[src/rtl/pipe_pkg.sv]
// pipe_pkg: shared definitions for the pipeline stage register.
//   NOP_INSTR          - default bubble encoding for processor stage registers
//   OCC_EMPTY/ONE/FULL - values reported on the occupancy port
//   occ_state_e        - stage state decoded from the slot valid bits
package pipe_pkg;

   localparam logic [15:0] NOP_INSTR = 16'h0000;

   localparam logic [1:0] OCC_EMPTY = 2'd0;
   localparam logic [1:0] OCC_ONE   = 2'd1;
   localparam logic [1:0] OCC_FULL  = 2'd2;

   typedef enum logic [1:0] {
      StEmpty,
      StOne,
      StFull
   } occ_state_e;

endpackage

[src/rtl/pipe_slot.sv]
// pipe_slot: one storage entry (data register plus valid bit).
//   clk, reset : clock, asynchronous active-low reset
//   load       : write d into the slot and mark it valid
//   clear      : mark the slot invalid (wins over load; data is left untouched)
//   d          : write data
//   q, v       : stored data and valid bit
module pipe_slot #(
   parameter int unsigned       DATA_W = 16,
   parameter logic [DATA_W-1:0] BUBBLE = '0
) (
   input  logic              clk,
   input  logic              reset,
   input  logic              load,
   input  logic              clear,
   input  logic [DATA_W-1:0] d,
   output logic [DATA_W-1:0] q,
   output logic              v
);

   logic [DATA_W-1:0] data_q, data_d;
   logic              v_q, v_d;

   always_comb begin
      data_d = data_q;
      v_d    = v_q;
      if (clear) begin
         v_d = 1'b0;
      end else if (load) begin
         data_d = d;
         v_d    = 1'b1;
      end
   end

   always_ff @(posedge clk or negedge reset) begin
      if (!reset) begin
         data_q <= BUBBLE;
         v_q    <= 1'b0;
      end else begin
         data_q <= data_d;
         v_q    <= v_d;
      end
   end

   assign q = data_q;
   assign v = v_q;

endmodule

[src/rtl/pipe_stage_reg.sv]
// pipe_stage_reg: inter-stage pipeline register with valid/ready handshake,
// synchronous flush and an optional skid entry.
// Build option: define PIPE_STAGE_SKID_EN to add the skid slot S and make
// in_ready a pure register output (!S.v). Without it only slot M exists and
// in_ready = !M.v || out_ready.
//   clk, reset          : clock, asynchronous active-low reset
//   flush               : drop all held entries and any same-cycle input
//   in_valid/in_ready   : upstream handshake, in_data payload
//   out_valid/out_ready : downstream handshake, out_data head or BUBBLE
//   occupancy           : number of held entries
module pipe_stage_reg
   import pipe_pkg::*;
#(
   parameter int unsigned       DATA_W = 16,
   parameter logic [DATA_W-1:0] BUBBLE = DATA_W'(NOP_INSTR)
) (
   input  logic              clk,
   input  logic              reset,
   input  logic              flush,
   input  logic              in_valid,
   output logic              in_ready,
   input  logic [DATA_W-1:0] in_data,
   output logic              out_valid,
   input  logic              out_ready,
   output logic [DATA_W-1:0] out_data,
   output logic [1:0]        occupancy
);

   logic              accept, consume;
   logic              m_load, m_clear, m_v;
   logic [DATA_W-1:0] m_d, m_q;
   logic              s_v;
   occ_state_e        state;

   pipe_slot #(
      .DATA_W(DATA_W),
      .BUBBLE(BUBBLE)
   ) u_slot_m (
      .clk  (clk),
      .reset(reset),
      .load (m_load),
      .clear(m_clear),
      .d    (m_d),
      .q    (m_q),
      .v    (m_v)
   );

`ifdef PIPE_STAGE_SKID_EN
   logic              s_load, s_clear;
   logic [DATA_W-1:0] s_q;

   pipe_slot #(
      .DATA_W(DATA_W),
      .BUBBLE(BUBBLE)
   ) u_slot_s (
      .clk  (clk),
      .reset(reset),
      .load (s_load),
      .clear(s_clear),
      .d    (in_data),
      .q    (s_q),
      .v    (s_v)
   );

   // Registered ready: no path from out_ready, one spare entry absorbs the stall.
   assign in_ready = !s_v;
`else
   assign s_v      = 1'b0;
   assign in_ready = !m_v || out_ready;
`endif

   assign accept    = in_valid && in_ready;
   assign consume   = m_v && out_ready;
   assign out_valid = m_v;
   assign out_data  = m_v ? m_q : BUBBLE;

   // S is only ever valid behind a valid M, so two bits fully decode the state.
   always_comb begin
      state = StEmpty;
      if (s_v)      state = StFull;
      else if (m_v) state = StOne;
   end

   always_comb begin
      m_load  = 1'b0;
      m_clear = 1'b0;
      m_d     = in_data;
`ifdef PIPE_STAGE_SKID_EN
      s_load  = 1'b0;
      s_clear = 1'b0;
`endif
      if (flush) begin
         // Same-cycle accept is dropped; a same-cycle consume still completes.
         m_clear = 1'b1;
`ifdef PIPE_STAGE_SKID_EN
         s_clear = 1'b1;
`endif
      end else begin
         unique case (state)
            StEmpty: begin
               if (accept) m_load = 1'b1;
            end
            StOne: begin
               if (accept) begin
`ifdef PIPE_STAGE_SKID_EN
                  if (consume) m_load = 1'b1;
                  else         s_load = 1'b1;
`else
                  // Without skid, accepting while M is valid implies a consume.
                  m_load = 1'b1;
`endif
               end else if (consume) begin
                  m_clear = 1'b1;
               end
            end
            StFull: begin
`ifdef PIPE_STAGE_SKID_EN
               if (consume) begin
                  m_load  = 1'b1;
                  m_d     = s_q;
                  s_clear = 1'b1;
               end
`endif
            end
            default: ;
         endcase
      end
   end

`ifdef PIPE_STAGE_SKID_EN
   always_comb begin
      unique case (state)
         StFull:  occupancy = OCC_FULL;
         StOne:   occupancy = OCC_ONE;
         default: occupancy = OCC_EMPTY;
      endcase
   end
`else
   assign occupancy = m_v ? OCC_ONE : OCC_EMPTY;
`endif

endmodule

[config.mk]
export PLATFORM = ihp-sg13g2
export DESIGN_NAME = pipe_stage_reg
export DESIGN_NICKNAME = d
export VERILOG_FILES = /design/src/rtl/pipe_pkg.sv /design/src/rtl/pipe_slot.sv /design/src/rtl/pipe_stage_reg.sv
export SDC_FILE = /design/constraint.sdc
export NUM_CORES = 1
export LEC_CHECK = 0
export ABC_AREA = 1
export BUFFER_PORTS_ARGS = -buffer_cell sg13g2_buf_2
export CAP_MARGIN = 20
export CORE_MARGIN = 20
export CORE_UTILIZATION = 40
export CTS_CLUSTER_DIAMETER = 150
export CTS_CLUSTER_SIZE = 8
export DETAILED_ROUTE_END_ITERATION = 8
export PLACE_DENSITY = 0.71
export SLEW_MARGIN = 20
export SYNTH_ARGS = -nofsm -noshare
export SYNTH_HDL_FRONTEND = slang
export SYNTH_SLANG_ARGS = --single-unit
[constraint.sdc]
create_clock -name clk -period 0.92 [get_ports clk]
set_clock_uncertainty 0.1 [all_clocks]
set_input_delay 0.138 -clock clk [delete_from_list [all_inputs] [get_ports clk]]
set_output_delay 0.138 -clock clk [all_outputs]
set_load 0.05 [all_outputs]
[ihp-sg13g2_excerpts/config.mk]
# Excerpt of ihp-sg13g2/config.mk
# The design's config.mk overrides what is set with ?=.
export DONT_USE_CELLS += \
sg13g2_lgcp_1 \
sg13g2_sighold \
sg13g2_slgcp_1 \
sg13g2_dfrbp_2
export MIN_ROUTING_LAYER    ?= Metal2
export MAX_ROUTING_LAYER    ?= Metal5
[ihp-sg13g2_excerpts/tech.lef]
# Excerpt of ihp-sg13g2/lef/sg13g2_tech.lef
LAYER Metal2
  TYPE ROUTING ;
  DIRECTION VERTICAL ;
  PITCH 0.48 ;
  WIDTH 0.20 ;
END Metal2
LAYER Metal3
  TYPE ROUTING ;
  DIRECTION HORIZONTAL ;
  PITCH 0.42 ;
  WIDTH 0.20 ;
END Metal3
LAYER Metal4
  TYPE ROUTING ;
  DIRECTION VERTICAL ;
  PITCH 0.48 ;
  WIDTH 0.20 ;
END Metal4
LAYER Metal5
  TYPE ROUTING ;
  DIRECTION HORIZONTAL ;
  PITCH 0.42 ;
  WIDTH 0.20 ;
END Metal5
# Excerpt of ihp-sg13g2/lef/sg13g2_stdcell.lef
SITE CoreSite
  CLASS CORE ;
  SIZE 0.48 BY 3.78 ;
END CoreSite
[ihp-sg13g2_excerpts/setRC.tcl]
# Excerpt of ihp-sg13g2/setRC.tcl
# Resistance in kohm and capacitance in pF, per um of wire. Final timing uses extracted values instead.
set_layer_rc -layer Metal2 -resistance 2.53519E-03 -capacitance 1.69121E-04
set_layer_rc -layer Metal3 -resistance 1.54329E-03 -capacitance 1.82832E-04
set_layer_rc -layer Metal4 -resistance 6.31424E-04 -capacitance 1.66454E-04
set_layer_rc -layer Metal5 -resistance 6.84051E-04 -capacitance 8.57431E-05
set_wire_rc -signal -resistance 2.07259E-03 -capacitance 1.73072E-04
set_wire_rc -clock -resistance 2.48603E-03 -capacitance 1.44812E-04
[ihp-sg13g2_excerpts/cells.lib]
/* Parts of the Liberty data used for synthesis and timing (excerpt, values as in the source).
   Cells: for some kinds of gate, the type with the most total area after synthesis (run 1). It also
   covers part of the worst setup path after synthesis (run 1). Some of that path's arcs have their
   delay table, in full. Further tables are examples, with their first few index points only.
   Everything else is left out. */
/* ihp-sg13g2/lib/sg13g2_stdcell_typ_1p20V_25C.lib */
library (sg13g2_stdcell_typ_1p20V_25C) {
  delay_model : table_lookup;
  capacitive_load_unit (1,pf);
  leakage_power_unit : "1pW";
  time_unit : "1ns";
  voltage_unit : "1V";
  input_threshold_pct_fall : 50;
  input_threshold_pct_rise : 50;
  nom_temperature : 25;
  nom_voltage : 1.2;
  output_threshold_pct_fall : 50;
  output_threshold_pct_rise : 50;
  slew_lower_threshold_pct_fall : 20;
  slew_lower_threshold_pct_rise : 20;
  slew_upper_threshold_pct_fall : 80;
  slew_upper_threshold_pct_rise : 80;
  operating_conditions (sg13g2_stdcell_typ_1p20V_25C) {
    process : 1;
    temperature : 25;
    voltage : 1.2;
  }
  lu_table_template (TIMING_DELAY_7x7ds1) {
    variable_1 : input_net_transition;
    variable_2 : total_output_net_capacitance;
  }
  power_lut_template (passive_POWER_7x1ds1) {
    variable_1 : input_transition_time;
  }
  cell (sg13g2_buf_8) {
    area : 23.5872;
    cell_leakage_power : 692.69;
    pin (X) {
      direction : "output";
      function : "A";
      timing () {
        related_pin : "A";
        timing_sense : positive_unate;
        timing_type : combinational;
        cell_rise (TIMING_DELAY_7x7ds1) {
          index_1 ("0.0186, 0.0966, 0.174, 0.3294, 0.6408, 1.263, 2.5074");
          index_2 ("0.001, 0.1872, 0.312, 0.5184, 0.864, 1.44, 2.4");
          values ( \
            "0.0558704, 0.128711, 0.172578, 0.244419, 0.365035, 0.565099, 0.898737", \
            "0.0936785, 0.167695, 0.211413, 0.283443, 0.403843, 0.604508, 0.938082", \
            "0.118276, 0.194256, 0.23788, 0.309986, 0.430223, 0.630608, 0.964049", \
            "0.153844, 0.234287, 0.277558, 0.348997, 0.468887, 0.668695, 1.00243", \
            "0.202884, 0.292883, 0.335451, 0.406911, 0.526009, 0.725633, 1.05896", \
            "0.269509, 0.377137, 0.419155, 0.489546, 0.608051, 0.806617, 1.13888", \
            "0.359444, 0.487487, 0.536873, 0.606497, 0.725066, 0.923544, 1.25452" \
          );
        }
      }
    }
    pin (A) {
      direction : "input";
      capacitance : 0.00856578;
      rise_capacitance : 0.00870885;
      fall_capacitance : 0.00842272;
    }
  }
  cell (sg13g2_dfrbpq_1) {
    area : 48.9888;
    cell_leakage_power : 510.516;
    pin (Q) {
      direction : "output";
      function : "IQ";
      timing () {
        related_pin : "CLK";
        timing_sense : non_unate;
        timing_type : rising_edge;
        cell_rise (TIMING_DELAY_7x7ds1) {
          index_1 ("0.0186, 0.0966, 0.174, 0.3294, 0.6408, 1.263, 2.5074");
          index_2 ("0.001, 0.0234, 0.039, 0.0648, 0.108, 0.18, 0.3");
          values ( \
            "0.156312, 0.221556, 0.264872, 0.336742, 0.456284, 0.655461, 0.98727", \
            "0.193883, 0.259702, 0.303134, 0.374646, 0.494267, 0.693571, 1.02603", \
            "0.219552, 0.28525, 0.328671, 0.400172, 0.519756, 0.718981, 1.05283", \
            "0.258003, 0.323679, 0.367198, 0.438686, 0.558207, 0.75734, 1.0894", \
            "0.313349, 0.378983, 0.422406, 0.494019, 0.613563, 0.812697, 1.14462", \
            "0.389671, 0.455303, 0.498808, 0.570266, 0.689911, 0.889149, 1.22102", \
            "0.492522, 0.55849, 0.601935, 0.673454, 0.793027, 0.992345, 1.32417" \
          );
        }
      }
    }
    pin (CLK) {
      direction : "input";
      capacitance : 0.00276968;
      rise_capacitance : 0.00296935;
      fall_capacitance : 0.00253673;
      internal_power () {
        rise_power (passive_POWER_7x1ds1) {
          index_1 ("0.0186, 0.0966");
          values ( \
            "0.0110468, 0.0106605" \
          );
        }
      }
    }
    pin (D) {
      direction : "input";
      capacitance : 0.00141962;
      rise_capacitance : 0.00140953;
      fall_capacitance : 0.00142972;
    }
    pin (RESET_B) {
      direction : "input";
      capacitance : 0.00508666;
      rise_capacitance : 0.00509659;
      fall_capacitance : 0.00507838;
    }
    ff (IQ,IQN) {
      clear : "RESET_B'";
      clocked_on : "CLK";
      next_state : "D";
    }
  }
  cell (sg13g2_inv_1) {
    area : 5.4432;
    cell_leakage_power : 63.0032;
    pin (Y) {
      direction : "output";
      function : "!(A)";
    }
    pin (A) {
      direction : "input";
      capacitance : 0.00286745;
      rise_capacitance : 0.0029192;
      fall_capacitance : 0.00281571;
    }
  }
  cell (sg13g2_nand2_2) {
    area : 10.8864;
    cell_leakage_power : 160.595;
    pin (Y) {
      direction : "output";
      function : "!(A*B)";
    }
    pin (A) {
      direction : "input";
      capacitance : 0.00559162;
      rise_capacitance : 0.00568422;
      fall_capacitance : 0.00549903;
    }
    pin (B) {
      direction : "input";
      capacitance : 0.00571313;
      rise_capacitance : 0.00595231;
      fall_capacitance : 0.00547395;
    }
  }
  cell (sg13g2_nand3_1) {
    area : 9.072;
    pin (Y) {
      direction : "output";
      function : "!(A*B*C)";
      timing () {
        related_pin : "B";
        timing_sense : negative_unate;
        timing_type : combinational;
        cell_rise (TIMING_DELAY_7x7ds1) {
          index_1 ("0.0186, 0.0966, 0.174, 0.3294, 0.6408, 1.263, 2.5074");
          index_2 ("0.001, 0.0234, 0.039, 0.0648, 0.108, 0.18, 0.3");
          values ( \
            "0.0295372, 0.0930953, 0.136422, 0.208544, 0.327595, 0.527243, 0.85908", \
            "0.057047, 0.136423, 0.18092, 0.252667, 0.372284, 0.571684, 0.903882", \
            "0.0721303, 0.171405, 0.220565, 0.294749, 0.414805, 0.614123, 0.946171", \
            "0.0919035, 0.226326, 0.287454, 0.373062, 0.500542, 0.702267, 1.03455", \
            "0.116275, 0.306293, 0.388494, 0.499949, 0.652717, 0.873069, 1.21365", \
            "0.142293, 0.409546, 0.527117, 0.676919, 0.880621, 1.15463, 1.53984", \
            "0.164137, 0.535143, 0.703779, 0.922972, 1.20536, 1.57533, 2.06682" \
          );
        }
      }
    }
    pin (A) {
      direction : "input";
      capacitance : 0.00287977;
      rise_capacitance : 0.00291574;
      fall_capacitance : 0.0028438;
    }
    pin (B) {
      direction : "input";
      capacitance : 0.00300949;
      rise_capacitance : 0.00311491;
      fall_capacitance : 0.00290407;
    }
    pin (C) {
      direction : "input";
      capacitance : 0.00297917;
      rise_capacitance : 0.00310025;
      fall_capacitance : 0.00285809;
    }
  }
  cell (sg13g2_nor2_2) {
    area : 10.8864;
    cell_leakage_power : 165.861;
    pin (Y) {
      direction : "output";
      function : "!(A+B)";
    }
    pin (A) {
      direction : "input";
      capacitance : 0.00580332;
      rise_capacitance : 0.0057576;
      fall_capacitance : 0.00584904;
    }
    pin (B) {
      direction : "input";
      capacitance : 0.00560432;
      rise_capacitance : 0.00575112;
      fall_capacitance : 0.00545751;
    }
  }
}
After elaboration in Yosys (flattened, before gate mapping)
Cells that the tools add are included.
{ "totals": {"regBits": 17, "inputBits": 21, "word_cells": 23} }
{ "op_classes": {"n_eq_ne": 1, "mux": 11, "bitwise_logic": 1, "reduce_logical": 8} }
{ "ops": {"columns": ["operator", "n"], "rows": [
  ["16-bit 2-to-1 mux", 1],
  ["1-bit 2-to-1 mux", 10],
  ["2-bit by 1-bit == test with 1-bit output, second input constant", 1],
  ["1-bit logical AND", 2],
  ["2-bit zero test", 1],
  ["2-bit AND reduction", 1],
  ["2-bit nonzero test", 1],
  ["2-bit OR reduction", 1],
  ["1-bit zero test", 1],
  ["1-bit logical OR", 1],
  ["1-bit NOT", 1]
]} }

Longest topological paths before layout
Gate-level depths: netlist (run 1).
{ "logic_depth": {"word_depth": 8, "depth_mapped": 6} }

Cells and area by module
From an unflattened synthesis (run 1), not the netlist that was laid out.
{ "unflattened": {"hier_cells": 118, "hier_area_um2": 1798.1} }
{ "modules_own_cells": {"columns": ["module", "n_inst", "cells_each", "area_each_um2", "seq_area_each_um2"], "rows": [
  ["pipe_slot", 1, 73, 1377.1, 832.8],
  ["pipe_stage_reg", 1, 45, 420.9, 0.0]
]} }

Worst setup path after synthesis (run 1)
Ideal clock, no wire load.
{ "synth_path": {"path_type": "register -> register", "start": "register u_slot_m.v_q (netlist: u_slot_m.v)", "end": "register u_slot_m.data_q[0] (netlist: u_slot_m.q[0])", "arrival_time_ps": 896, "slack_ps": -195, "stages_incl_launch_ff": 6, "path_buffers": 2, "period_less_slack_ps": 1115, "path_cell_list": "dfrbpq_1 > buf_8 > nand2_2 > buf_2 > nand3_1 > nand2_2"} }
{ "synth_between": {"elab_chain_cells": 8} }
{ "synth_rtl": {"columns": ["element", "line_no", "text"], "rows": [
  ["start: declaration", "pipe_slot.sv:21", "logic v_q, v_d;"],
  ["start signal: assignment", "pipe_slot.sv:40", "v_q <= v_d;"],
  ["1-bit zero test *", "pipe_stage_reg.sv:69", "assign in_ready = !m_v || out_ready;"],
  ["1-bit logical OR *", "pipe_stage_reg.sv:69", null],
  ["net in_ready", "pipe_stage_reg.sv:21", "output logic in_ready,"],
  ["1-bit logical AND *", "pipe_stage_reg.sv:72", "assign accept = in_valid && in_ready;"],
  ["1-bit 2-to-1 mux", "pipe_stage_reg.sv:104", "if (accept) begin"],
  ["1-bit 2-to-1 mux", "pipe_stage_reg.sv:99", "unique case (state)"],
  ["1-bit 2-to-1 mux", "pipe_stage_reg.sv:92", "if (flush) begin"],
  ["1-bit NOT (no line)", null, null],
  ["2-bit AND reduction (no line) *", null, null],
  ["end signal: assignment", "pipe_slot.sv:39", "data_q <= data_d;"],
  ["end: declaration", "pipe_slot.sv:20", "logic [DATA_W-1:0] data_q, data_d;"]
]} }
Mark *: on every way through the listed nets, which the timed path passes. The rest lies on a longest branch.
A chain may end at the register's enable or synchronous reset.

Worst setup path in the final report (run 1)
{ "layout_path": {"start": "register u_slot_m.v_q (netlist: u_slot_m.v)", "end": "output port out_data[1]"} }
{ "layout_between": {"elab_chain_cells": 1} }
{ "layout_rtl": {"columns": ["element", "line_no", "text"], "rows": [
  ["16-bit 2-to-1 mux", "pipe_stage_reg.sv:75", "assign out_data = m_v ? m_q : BUBBLE;"],
  ["end: declaration", "pipe_stage_reg.sv:25", "output logic [DATA_W-1:0] out_data,"]
]} }
No other way between the ends.

The excerpt's cells in the synthesized netlist (run 1)
{ "synth_cell_usage": {"columns": ["lib_cell", "n", "total_area_um2"], "rows": [
  ["dfrbpq_1", 17, 832.8],
  ["nand2_2", 22, 239.5],
  ["nand3_1", 16, 145.2],
  ["inv_1", 17, 92.5],
  ["buf_8", 2, 47.2],
  ["nor2_2", 1, 10.9],
  ["other types (6)", 36, 266.7],
  ["total", 111, 1634.8]
]} }

Cell delays on the worst setup path before layout (run 1)
Ideal clock, no wire load.
{ "synth_launch": {"path_type": "register -> register", "launch_clock_arrival_ns": 0.0000} }
{ "synth_arcs": {"columns": ["lib_cell", "arc", "edges", "in_slew_ns", "fanout", "load_cap_pF", "arc_delay_ns"], "rows": [
  ["dfrbpq_1", "CLK->Q", "rise->rise", 0.0000, 3, 0.0610, 0.3171],
  ["buf_8", "A->X", "rise->rise", 0.2538, 8, 0.0258, 0.1470],
  ["nand2_2", "B->Y", "rise->fall", 0.0372, 10, 0.0313, 0.1072],
  ["buf_2", "A->X", "fall->fall", 0.1028, 10, 0.0763, 0.1955],
  ["nand3_1", "B->Y", "fall->rise", 0.1259, 1, 0.0060, 0.0820],
  ["nand2_2", "B->Y", "rise->fall", 0.0611, 1, 0.0014, 0.0475]
]} }
{ "synth_path_end": {"arrival_time_ns": 0.8962, "required_time_ns": 0.7016, "slack_ns": -0.1947} }

==> metrics.txt, run 1 <==
status finished with violations; failing checks negative setup slack; DR top layer Metal4; combined buffer and inverter count along the critical path 3; io pins 41; area added between synthesis and finish 61.7%; cell row count 16; H-tree Lvls 2; wl on Metal2 2300 um; largest net degree at the start of global routing 9; hpwl dp 2920 um; CP peak stage delay 0.24 ns; Synth cell types 12; number of global-route vias before repair 894; commonest non-fill, non-tap cell in the layout nand2_2; syn_area_per_cell 14.7 um^2; Worst Slack Setup Final -0.0282 ns; CP Launch Type flop; Worst IR Drop VDD 5.49 mV; antenna viol nets, final 0; Synth area leaders dfrbpq_1 51%, nand2_2 15%, nand2_1 12%; final setup vio count 16; Peak Freq 1050 MHz; routed vias 820; CTS tree built; pins over their fanout limit 0; cell taking the most area after synthesis dfrbpq_1; Comb power frac 0.236; crit-path cells buf_8, nand2_2, inv_2, buf_8; delay-heaviest family, CP flip-flops; GPL Wtd Cong 0.545; fraction of layout cells with a size suffix above 1 0.667; Die H 104 um; maxcap violations 0; most frequent cells in the layout 39 x nand2_2, 31 x buf_2, 23 x buf_8; PwrDens 724 nW/um^2; Critical Path RT 0.68 ns; slowest stage cell, crit path dfrbpq_2; GR Util All Layers 0.0552; synth warn 1; Worst Tran Pin Value 0.155 ns; worst hold path class primary input to flop; FILL cells 191; nets@finish 191; Sequential Power Share 0.611; pins over their slew limit 0; number of port buffers 39; Synthesized Nets 132; Metal4 Routed Length 70 um; final period utilization 1.03; DRC 0; Final min period 0.948 ns; grt total ovfl 0; Psw 460 uW; static leakage 102 nW; Starting DRT DRC Count 48; Post-Synthesis Cells 111; final hold viol count 0; Initial Utilization 0.427; Seq cells post-synth 17; first-pass GRT wire length 6260 um; TAP cells 0; Place WS 0.00388 ns; Yosys top cell area share 0.509; Pre-antenna DRT Iters 4; total die area 10800 um^2; CP endpoint kind output port; Num Clock Sinks 17; register area share after synthesis 0.509; worst-skew pair later-pin latency 0.19 ns; Clock Power Share 0.154; internal cell power 1.45 mW; Max-slew headroom 0.938; ant diodes 0; die width 104 um; WL/cell 23.2 um; Metal3 WL post-DR 1600 um; critical path peak fanout 7; arrival time at the worst endpoint 0.71 ns; Setup Crit Path Kind flop to output port; drt total wl 3980 um; most frequent CP cell buf_8; unrepaired setup endpoints after global routing yes; core area 3830 um^2; clk slew on worst S/H paths 0.06 ns; antenna violations before repair 0; DR vias/cell 4.80; Root Buffer buf_2; Syn Std Cell Area 1630 um^2; Num CTS Buffers 5; Fin Hold WS 0.0231 ns; CTS max path bufs 2; Sw Ratio 0.240
[path summary, 6_finish.rpt]
path                                 from              to  slack [ns]  depth (start not counted)
max in group asynchronous           reset   u_slot_m.q[6]        0.41                          2
max                            u_slot_m.v     out_data[1]       -0.03                          4
min in group asynchronous           reset  u_slot_m.q[13]        0.09                          1
max reg2reg                    u_slot_m.v  u_slot_m.q[13]        0.05                          6
min                            in_data[8]   u_slot_m.q[8]        0.02                          3
min reg2reg                u_slot_m.q[12]  u_slot_m.q[12]        0.20                          2
[cell type report]
| class | count | area, um^2 | area share |
|---|---|---|---|
| Clock buffer | 5 | 45.4 | 0.0172 |
| Timing Repair Buffer | 59 | 905 | 0.342 |
| Tie cell | 1 | 7.26 | 0.00275 |
| Inverter | 18 | 165 | 0.0625 |
| Multi-Input combinational cell | 68 | 670 | 0.253 |
| Sequential cell | 17 | 835 | 0.316 |
| Clock inverter | 3 | 16.3 | 0.00618 |
[registers in the layout, summed over array words and instances, names as in the netlist]
signal and cells:
u_slot_m.v 1, u_slot_m.q 16
[synth_stat cells (all sizes together)]
cell	count
nand3	16
tielo	1
inv	18
a21oi	1
nand2	50
dfrbpq	17
buf	7
nor2	1
[cells by family after synthesis]
kind of cell / after synthesis / synth area share
buf+inv: 25 / 0.114
simple gates: 67 / 0.366
flops: 17 / 0.509
compound gates: 1 / 0.00555
other cells: 1 / 0.00444
[power groups by stage]
stage / sequential [mW] / combinational, mW / clock, mW
after floorplan: 1.16 / 0.224 / 0
after global placement: 1.17 / 0.329 / 0
after detailed placement: 1.17 / 0.335 / 0
after CTS: 1.17 / 0.435 / 0.302
after global routing: 1.17 / 0.483 / 0.330
final: 1.17 / 0.451 / 0.294
[worst register-to-register path: stages, from the launching register on]
cell and delay (ns):
dfrbpq_2 0.24, nand2_2 0.08, buf_2 0.09, nand2_2 0.06, buf_2 0.11, nand2_2 0.05
nand2_2 0.03
[what timing repair did]
item,4_1_cts,5_1_grt
pin swaps,1,4
endpoints found under the hold margin,1,0
hold buffers,1,0
setup endpoints to repair,15,35
gates resized for setup,60,9
setup buffers,4,1
[metal layers]
layer   GRT usage  up-vias
Metal2      0.154      353
Metal1          -      459
Metal5          0        -
Metal4          0        0
Metal3     0.0774        8
[metrics by stage]
stage          power (mW)  TNS (ns)  cells  utilization  area (um^2)
2_1_floorplan        1.39    -0.538    111            -         1700
3_3_place_gp         1.50         0    157        0.552         2110
3_5_place_dp         1.51         0    157        0.552         2110
4_1_cts              1.90    -0.422    170        0.672         2580
5_1_grt              1.99     -1.34    171        0.690         2640
6_report             1.91    -0.323    171        0.690         2640
Note: power is estimated with default switching activity, not from simulation.
==> run 2, diff against run 1 <==
--- a/constraint.sdc
+++ b/constraint.sdc
@@ -3,3 +3,3 @@
 set_input_delay 0.138 -clock clk [delete_from_list [all_inputs] [get_ports clk]]
 set_output_delay 0.138 -clock clk [all_outputs]
-set_load 0.05 [all_outputs]
+set_load 0.01 [all_outputs]
==> run 2 against run 1 <==
  * The flow still finishes with violations (negative setup slack)
  * First-iteration DRC count is 65% lower
  * Critical endpoint is now out_data[5]
  * Highest routed layer unchanged
  * Die area did not move
  * Global-route usage is 0.79 points lower
  * Non-clock buffer count stayed put
  * Critical path type unchanged
  * Sequential share of layout area increased by 4.3 points
==> metrics.txt, run 2 (same netlist as run 1, synthesis figures left out) <==
status finished with violations; failing checks negative setup slack; FF-to-FF setup slack 0.03 ns (-0.02 ns); Initial Utilization 0.427 (unchanged); routed vias 809 (-1.3%); max reg flops 16 (unchanged); static leakage 113 nW (+11%); io pins 41 (unchanged); commonest non-fill, non-tap cell in the layout buf_2; pins over their slew limit 0 (unchanged); Metal4 Routed Length 45 um (-36%); final hold viol count 0 (unchanged); most frequent cells in the layout 42 x buf_2, 27 x nand2_2, 23 x nand2_1; Critical Path RT 0.68 ns (about the same); Metal3 WL post-DR 1150 um (-28%); crit-path cells buf_8, buf_16, nand2_2, inv_2, buf_8; number of port buffers 39 (unchanged); unrepaired setup endpoints after global routing yes; CTS tree built; Peak Freq 1040 MHz (-1.0%); GPL Wtd Cong 0.491 (-9.9%); die width 104 um (unchanged); ant diodes 0 (unchanged); hold depth 3 (unchanged); Hold Crit Start in_data[6]; Hold Path Sink u_slot_m.q[6]; TAP cells 0 (unchanged); worst-skew pair later-pin latency 0.18 ns (about the same); Worst IR Drop VDD 4.17 mV (-24%); fraction of layout cells with a size suffix above 1 0.515 (-0.152); pins over their fanout limit 0 (unchanged); wl on Metal2 2370 um (+3.0%); Final min period 0.958 ns (+0.00970 ns); hpwl dp 2820 um (-3.4%); clk slew on worst S/H paths 0.06 ns (about the same); worst hold path class primary input to flop; Pre-antenna DRT Iters 4 (unchanged); nets@finish 191 (unchanged); maxcap violations 0 (unchanged); number of global-route vias before repair 840 (-6.0%); Place WS 0.0125 ns (+0.00866 ns); Setup Crit Path Kind flop to output port; Num Clock Sinks 17 (unchanged); Multi-input gate area 626 um^2 (-6.5%); Num CTS Buffers 5 (unchanged); GR Util All Layers 0.0473 (-0.00787); final setup vio count 5 (-11); critical path peak fanout 7 (unchanged); total die area 10800 um^2 (unchanged); core area 3830 um^2 (unchanged); final design utilization 0.607 (-0.0829); final period utilization 1.04 (+0.0105); drt total wl 3570 um (-10%); FF-to-FF End u_slot_m.q[4]; register area 835 um^2 (unchanged); Starting DRT DRC Count 17 (-65%); slowest stage cell, crit path dfrbpq_2; first-pass GRT wire length 5450 um (-13%); CTS max path bufs 2 (unchanged); Worst Slack Setup Final -0.0380 ns (-0.00970 ns); Root Buffer buf_2; DR vias/cell 4.73 (-1.3%); reg-to-reg critical path startpoint u_slot_m.v; largest net degree at the start of global routing 9 (unchanged); Pwr Total 1.73 mW (-9.6%); antenna violations before repair 0 (unchanged); antenna viol nets, final 0 (unchanged); H-tree Lvls 2 (unchanged); Max-slew headroom 0.944 (+0.00622); most frequent CP cell buf_8; cell row count 16 (unchanged); Worst R2R Path Depth 6 (unchanged); CP Launch Type flop; CP peak stage delay 0.22 ns (-0.02 ns); Worst Tran Pin Value 0.140 ns (-0.0156 ns); FILL cells 207 (+8.4%); Fin Hold WS 0.0249 ns (+0.00179 ns); area added between synthesis and finish 42.3%; Die H 104 um (unchanged); arrival time at the worst endpoint 0.72 ns (about the same); PwrDens 744 nW/um^2 (+2.7%); WL/cell 20.8 um (-10%); CP endpoint kind output port; grt total ovfl 0 (unchanged); DRC 0 (unchanged)
-- run 2: cell types whose count changed in the layout (fill, tap and decap cells not counted), sizes merged --
cell,delta
buf,-2
dlygate4sd3,+2
-- run 2: repair_timing --
action                                 in CTS  in global routing
setup endpoints to repair                  19                 28
endpoints found under the hold margin       1                  2
hold buffers                                1                  2
resized for setup                          12                 15
pin swaps                                   1                  0
setup buffers                               4                  0
-- run 2: per-stage QoR --
stage | cell area (um^2) | std cells | TNS, ns
CTS | 2170 | 169 | -0.142
floorplan | 1630 | 111 | 0
detailed placement | 2000 | 156 | 0
global route | 2330 | 171 | -1.28
global placement | 2000 | 156 | 0
finish | 2330 | 171 | -0.0992
-- run 2: worst max-delay path, delay by kind of cell (launching register included) --
| kind | cells | cell delay [ns] |
|---|---|---|
| buffers and inverters | 4 | 0.28 |
| DFF | 1 | 0.22 |
| and+or+nand+nor | 1 | 0.05 |
-- run 2: how the worst max path moves through the flow --
stage	from	end	slack (ns)	depth (start not counted)
after floorplan	u_slot_m.v	u_slot_m.q[0]	0.02	6
after global placement	in_valid	u_slot_m.q[7]	0.05	6
after detailed placement	in_valid	u_slot_m.q[12]	0.01	6
after CTS	u_slot_m.v	out_data[7]	-0.03	5
after global routing	u_slot_m.v	out_data[5]	-0.11	5
final	u_slot_m.v	out_data[5]	-0.04	5
-- run 2: report_power, final --
part	internal (mW)	switching [mW]
clock network	0.118	0.163
registers	1.12	0.0407
logic	0.157	0.135
total	1.39	0.339
-- run 2: metal layers --
metal   share of wire  global-route usage  up-vias
Metal5              0                   0        -
Metal4          0.013                   0        0
Metal3           0.32              0.0565       11
Metal2           0.66               0.145      339
Metal1              -                   -      459
-- run 2: area by class of cell --
type                            instances  area share
Clock inverter                          3     0.00702
Tie cell                                1     0.00312
Sequential cell                        17       0.359
Multi-Input combinational cell         68       0.269
Inverter                               18      0.0468
Timing Repair Buffer                   59       0.296
Clock buffer                            5      0.0195
==> run 3, diff against run 2 <==
Settings changed: PLACE_DENSITY 0.71 to 0.69, REMOVE_ABC_BUFFERS set to 1, SYNTH_HIERARCHICAL set to 1.
==> run 3 against run 2 <==
  * First-iteration DRC count grew to 3.1 times the previous value
  * Critical path type unchanged
  * Non-clock buffer count fell by 4
  * Final cell count increased by 1.2%
  * The flow still finishes with violations (negative setup slack)
  * Sequential power is 8% higher
  * Sequential share of layout area decreased by 3.9 points
  * Via count is 2.1% higher
  * Critical path depth down 1
  * Synthesized cell count rose by 6.3%
  * Cell area rose by 12%
  * Flip-flop and latch count unchanged
  * Hold slack improved by 0.0058 ns
  * Die area rose by 6.1%
==> metrics.txt, run 3 <==
final design utilization 0.609 (+0.00196); Max-slew headroom 0.953 (+0.00880); ant diodes 0 (unchanged); die width 107 um (+3.0%); worst-skew pair later-pin latency 0.17 ns (about the same); nets@finish 193 (+1.0%); Num CTS Buffers 5 (unchanged); Root Buffer buf_2; commonest non-fill, non-tap cell in the layout nand2_2; drt total wl 3800 um (+6.6%); CP endpoint kind output port; CTS max path bufs 2 (unchanged); GPL Wtd Cong 0.586 (+19%); WL/cell 22.0 um (+5.4%); most common cell in the netlist nand2_2; largest net degree at the start of global routing 9 (unchanged); most frequent cells in the layout 42 x nand2_2, 37 x buf_2, 17 x nand3_1, 17 x buf_8, 16 x dfrbpq_1; final setup vio count 3 (-2); worst hold path class primary input to asynchronous set/reset pin; Yosys top cell area share 0.463 (-0.0463); synth cell count leaders 27 x nand2_2, 25 x nand2_1, 17 x dfrbpq_1, 17 x nand3_1, 12 x inv_1; Worst Tran Pin Value 0.118 ns (-0.0221 ns); Synth area leaders dfrbpq_1 46%, nand2_2 16%, nand2_1 10%; routed vias 826 (+2.1%); pins over their slew limit 0 (unchanged); critical path peak fanout 8 (+1); crit-path cells buf_8, nand2_2, inv_2, buf_8; unrepaired setup endpoints after global routing yes; maxcap violations 0 (unchanged); hpwl dp 2870 um (+1.9%); area added between synthesis and finish 45.2%; CP peak stage delay 0.24 ns (+0.02 ns); antenna viol nets, final 0 (unchanged); Place WS -0.0103 ns (-0.0229 ns); CTS tree built; first-pass GRT wire length 5590 um (+2.6%); number of port buffers 39 (unchanged); Primary FF master, synth dfrbpq_1; PwrDens 745 nW/um^2 (+0.17%); FILL cells 247 (+19%); DRC 0 (unchanged); clk slew on worst S/H paths 0.05 ns (about the same); Num Clock Sinks 17 (unchanged); cell taking the most area after synthesis dfrbpq_1; most frequent CP cell buf_8; pins over their fanout limit 0 (unchanged); Synth cell types 14 (+2); failing checks negative setup slack; final period utilization 1.01 (-0.0267); placed inst area 2110 um^2 (+5.1%); TAP cells 0 (unchanged); Setup Crit Path Kind flop to output port; syn_area_per_cell 15.2 um^2 (+3.5%); register area share after synthesis 0.463 (-0.0463); Pre-antenna DRT Iters 4 (unchanged); Post-Layout Cell Count 173 (+1.2%); GR Util All Layers 0.0467 (-0.000634); static leakage 128 nW (+13%); status finished with violations; Die H 107 um (+3.0%); Initial Utilization 0.419 (-0.00723); Pwr Total 1.94 mW (+12%); final hold viol count 0 (unchanged); synth warn 4 (+3); CP Launch Type flop; Worst IR Drop VDD 7.70 mV (+84%); slowest stage cell, crit path dfrbpq_2; Hold Buf Count CTS 0 (-1); arrival time at the worst endpoint 0.70 ns (-0.02 ns); Post-Place Cells 162 (+3.8%); Starting DRT DRC Count 52 (+35); grt total ovfl 0 (unchanged); Syn Std Cell Area 1800 um^2 (+10%); antenna violations before repair 0 (unchanged); Worst Slack Setup Final -0.0134 ns (+0.0246 ns); total die area 11500 um^2 (+6.1%); max reg flops 16 (unchanged); Seq cells post-synth 17 (unchanged); Critical Path RT 0.68 ns (about the same); H-tree Lvls 2 (unchanged); fraction of layout cells with a size suffix above 1 0.671 (+0.156); Final Cell Area 2610 um^2 (+12%); DR vias/cell 4.77 (+0.92%); io pins 41 (unchanged); Final min period 0.933 ns (-0.0246 ns); core area 4290 um^2 (+12%); Post-Synthesis Cells 118 (+6.3%); Peak Freq 1070 MHz (+2.6%); cell row count 17 (+1); number of global-route vias before repair 899 (+7.0%)
[run 3: report_power, final]
part           switching (mW)  total, mW  internal, mW
Sequential             0.0719       1.25          1.17
Combinational           0.175      0.423         0.248
Clock                   0.158      0.275         0.118
[run 3: cell type report]
class                      instances  area, um^2  share of cell area
multi-input combinational         71         708               0.271
sequential                        17         835               0.320
timing repair buffer              55         856               0.328
inverter                          21         143              0.0549
tie                                1        7.26             0.00278
clock buffer                       5        45.4              0.0174
clock inverter                     3        16.3             0.00625
[run 3: cells by family (layout without fill, tap and decap cells)]
logic type | after synthesis | in the layout | synth area share
AO/OA/AOI/OAI | 2 | 2 | 0.0131
buffers and inverters | 29 | 84 | 0.170
flip-flops | 17 | 17 | 0.463
other | 1 | 1 | 0.00404
AND/OR/NAND/NOR | 69 | 69 | 0.350
[run 3: worst max-delay path: cells and delay by family, from the launching register on]
kind | cells | cell delay [ns]
buffers and inverters | 3 | 0.22
DFF | 1 | 0.24
and+or+nand+nor | 1 | 0.06
[run 3: path summary, 6_finish.rpt]
path | startpoint | to | slack (ns) | cells after the start
max in group asynchronous | reset | u_slot_m/q[14] | 0.49 | 2
setup reg to reg | u_slot_m/v | u_slot_m/q[6] | 0 | 7
hold / removal | reset | u_slot_m/q[6] | 0.03 | 1
hold reg to reg | u_slot_m/q[14] | u_slot_m/q[14] | 0.19 | 2
min in group clk | in_data[7] | u_slot_m/q[7] | 0.03 | 3
setup / recovery | u_slot_m/v | out_data[5] | -0.01 | 4
[run 3: what timing repair did]
item                       in CTS  in global routing
gates cloned                    0                  0
resized for setup              30                 23
setup buffers                   1                  2
setup endpoints to repair      34                 35
pin swaps                       1                  0
[run 3: routing by layer]
layer | global-route usage | routed length (um) | vias to the layer above
Metal1 | - | - | 466
Metal2 | 0.116 | 2090 | 343
Metal3 | 0.0761 | 1590 | 17
Metal4 | 0 | 126 | 0
Metal5 | 0 | 0 | -
[run 3: metrics by stage]
stage                     setup TNS, ns  hold slack, ns
after floorplan                   -6.76           0.135
after global placement                0           0.177
after detailed placement        -0.0242           0.179
after CTS                       -0.0687          0.0216
after global routing              -1.39         0.00943
final                           -0.0202          0.0308
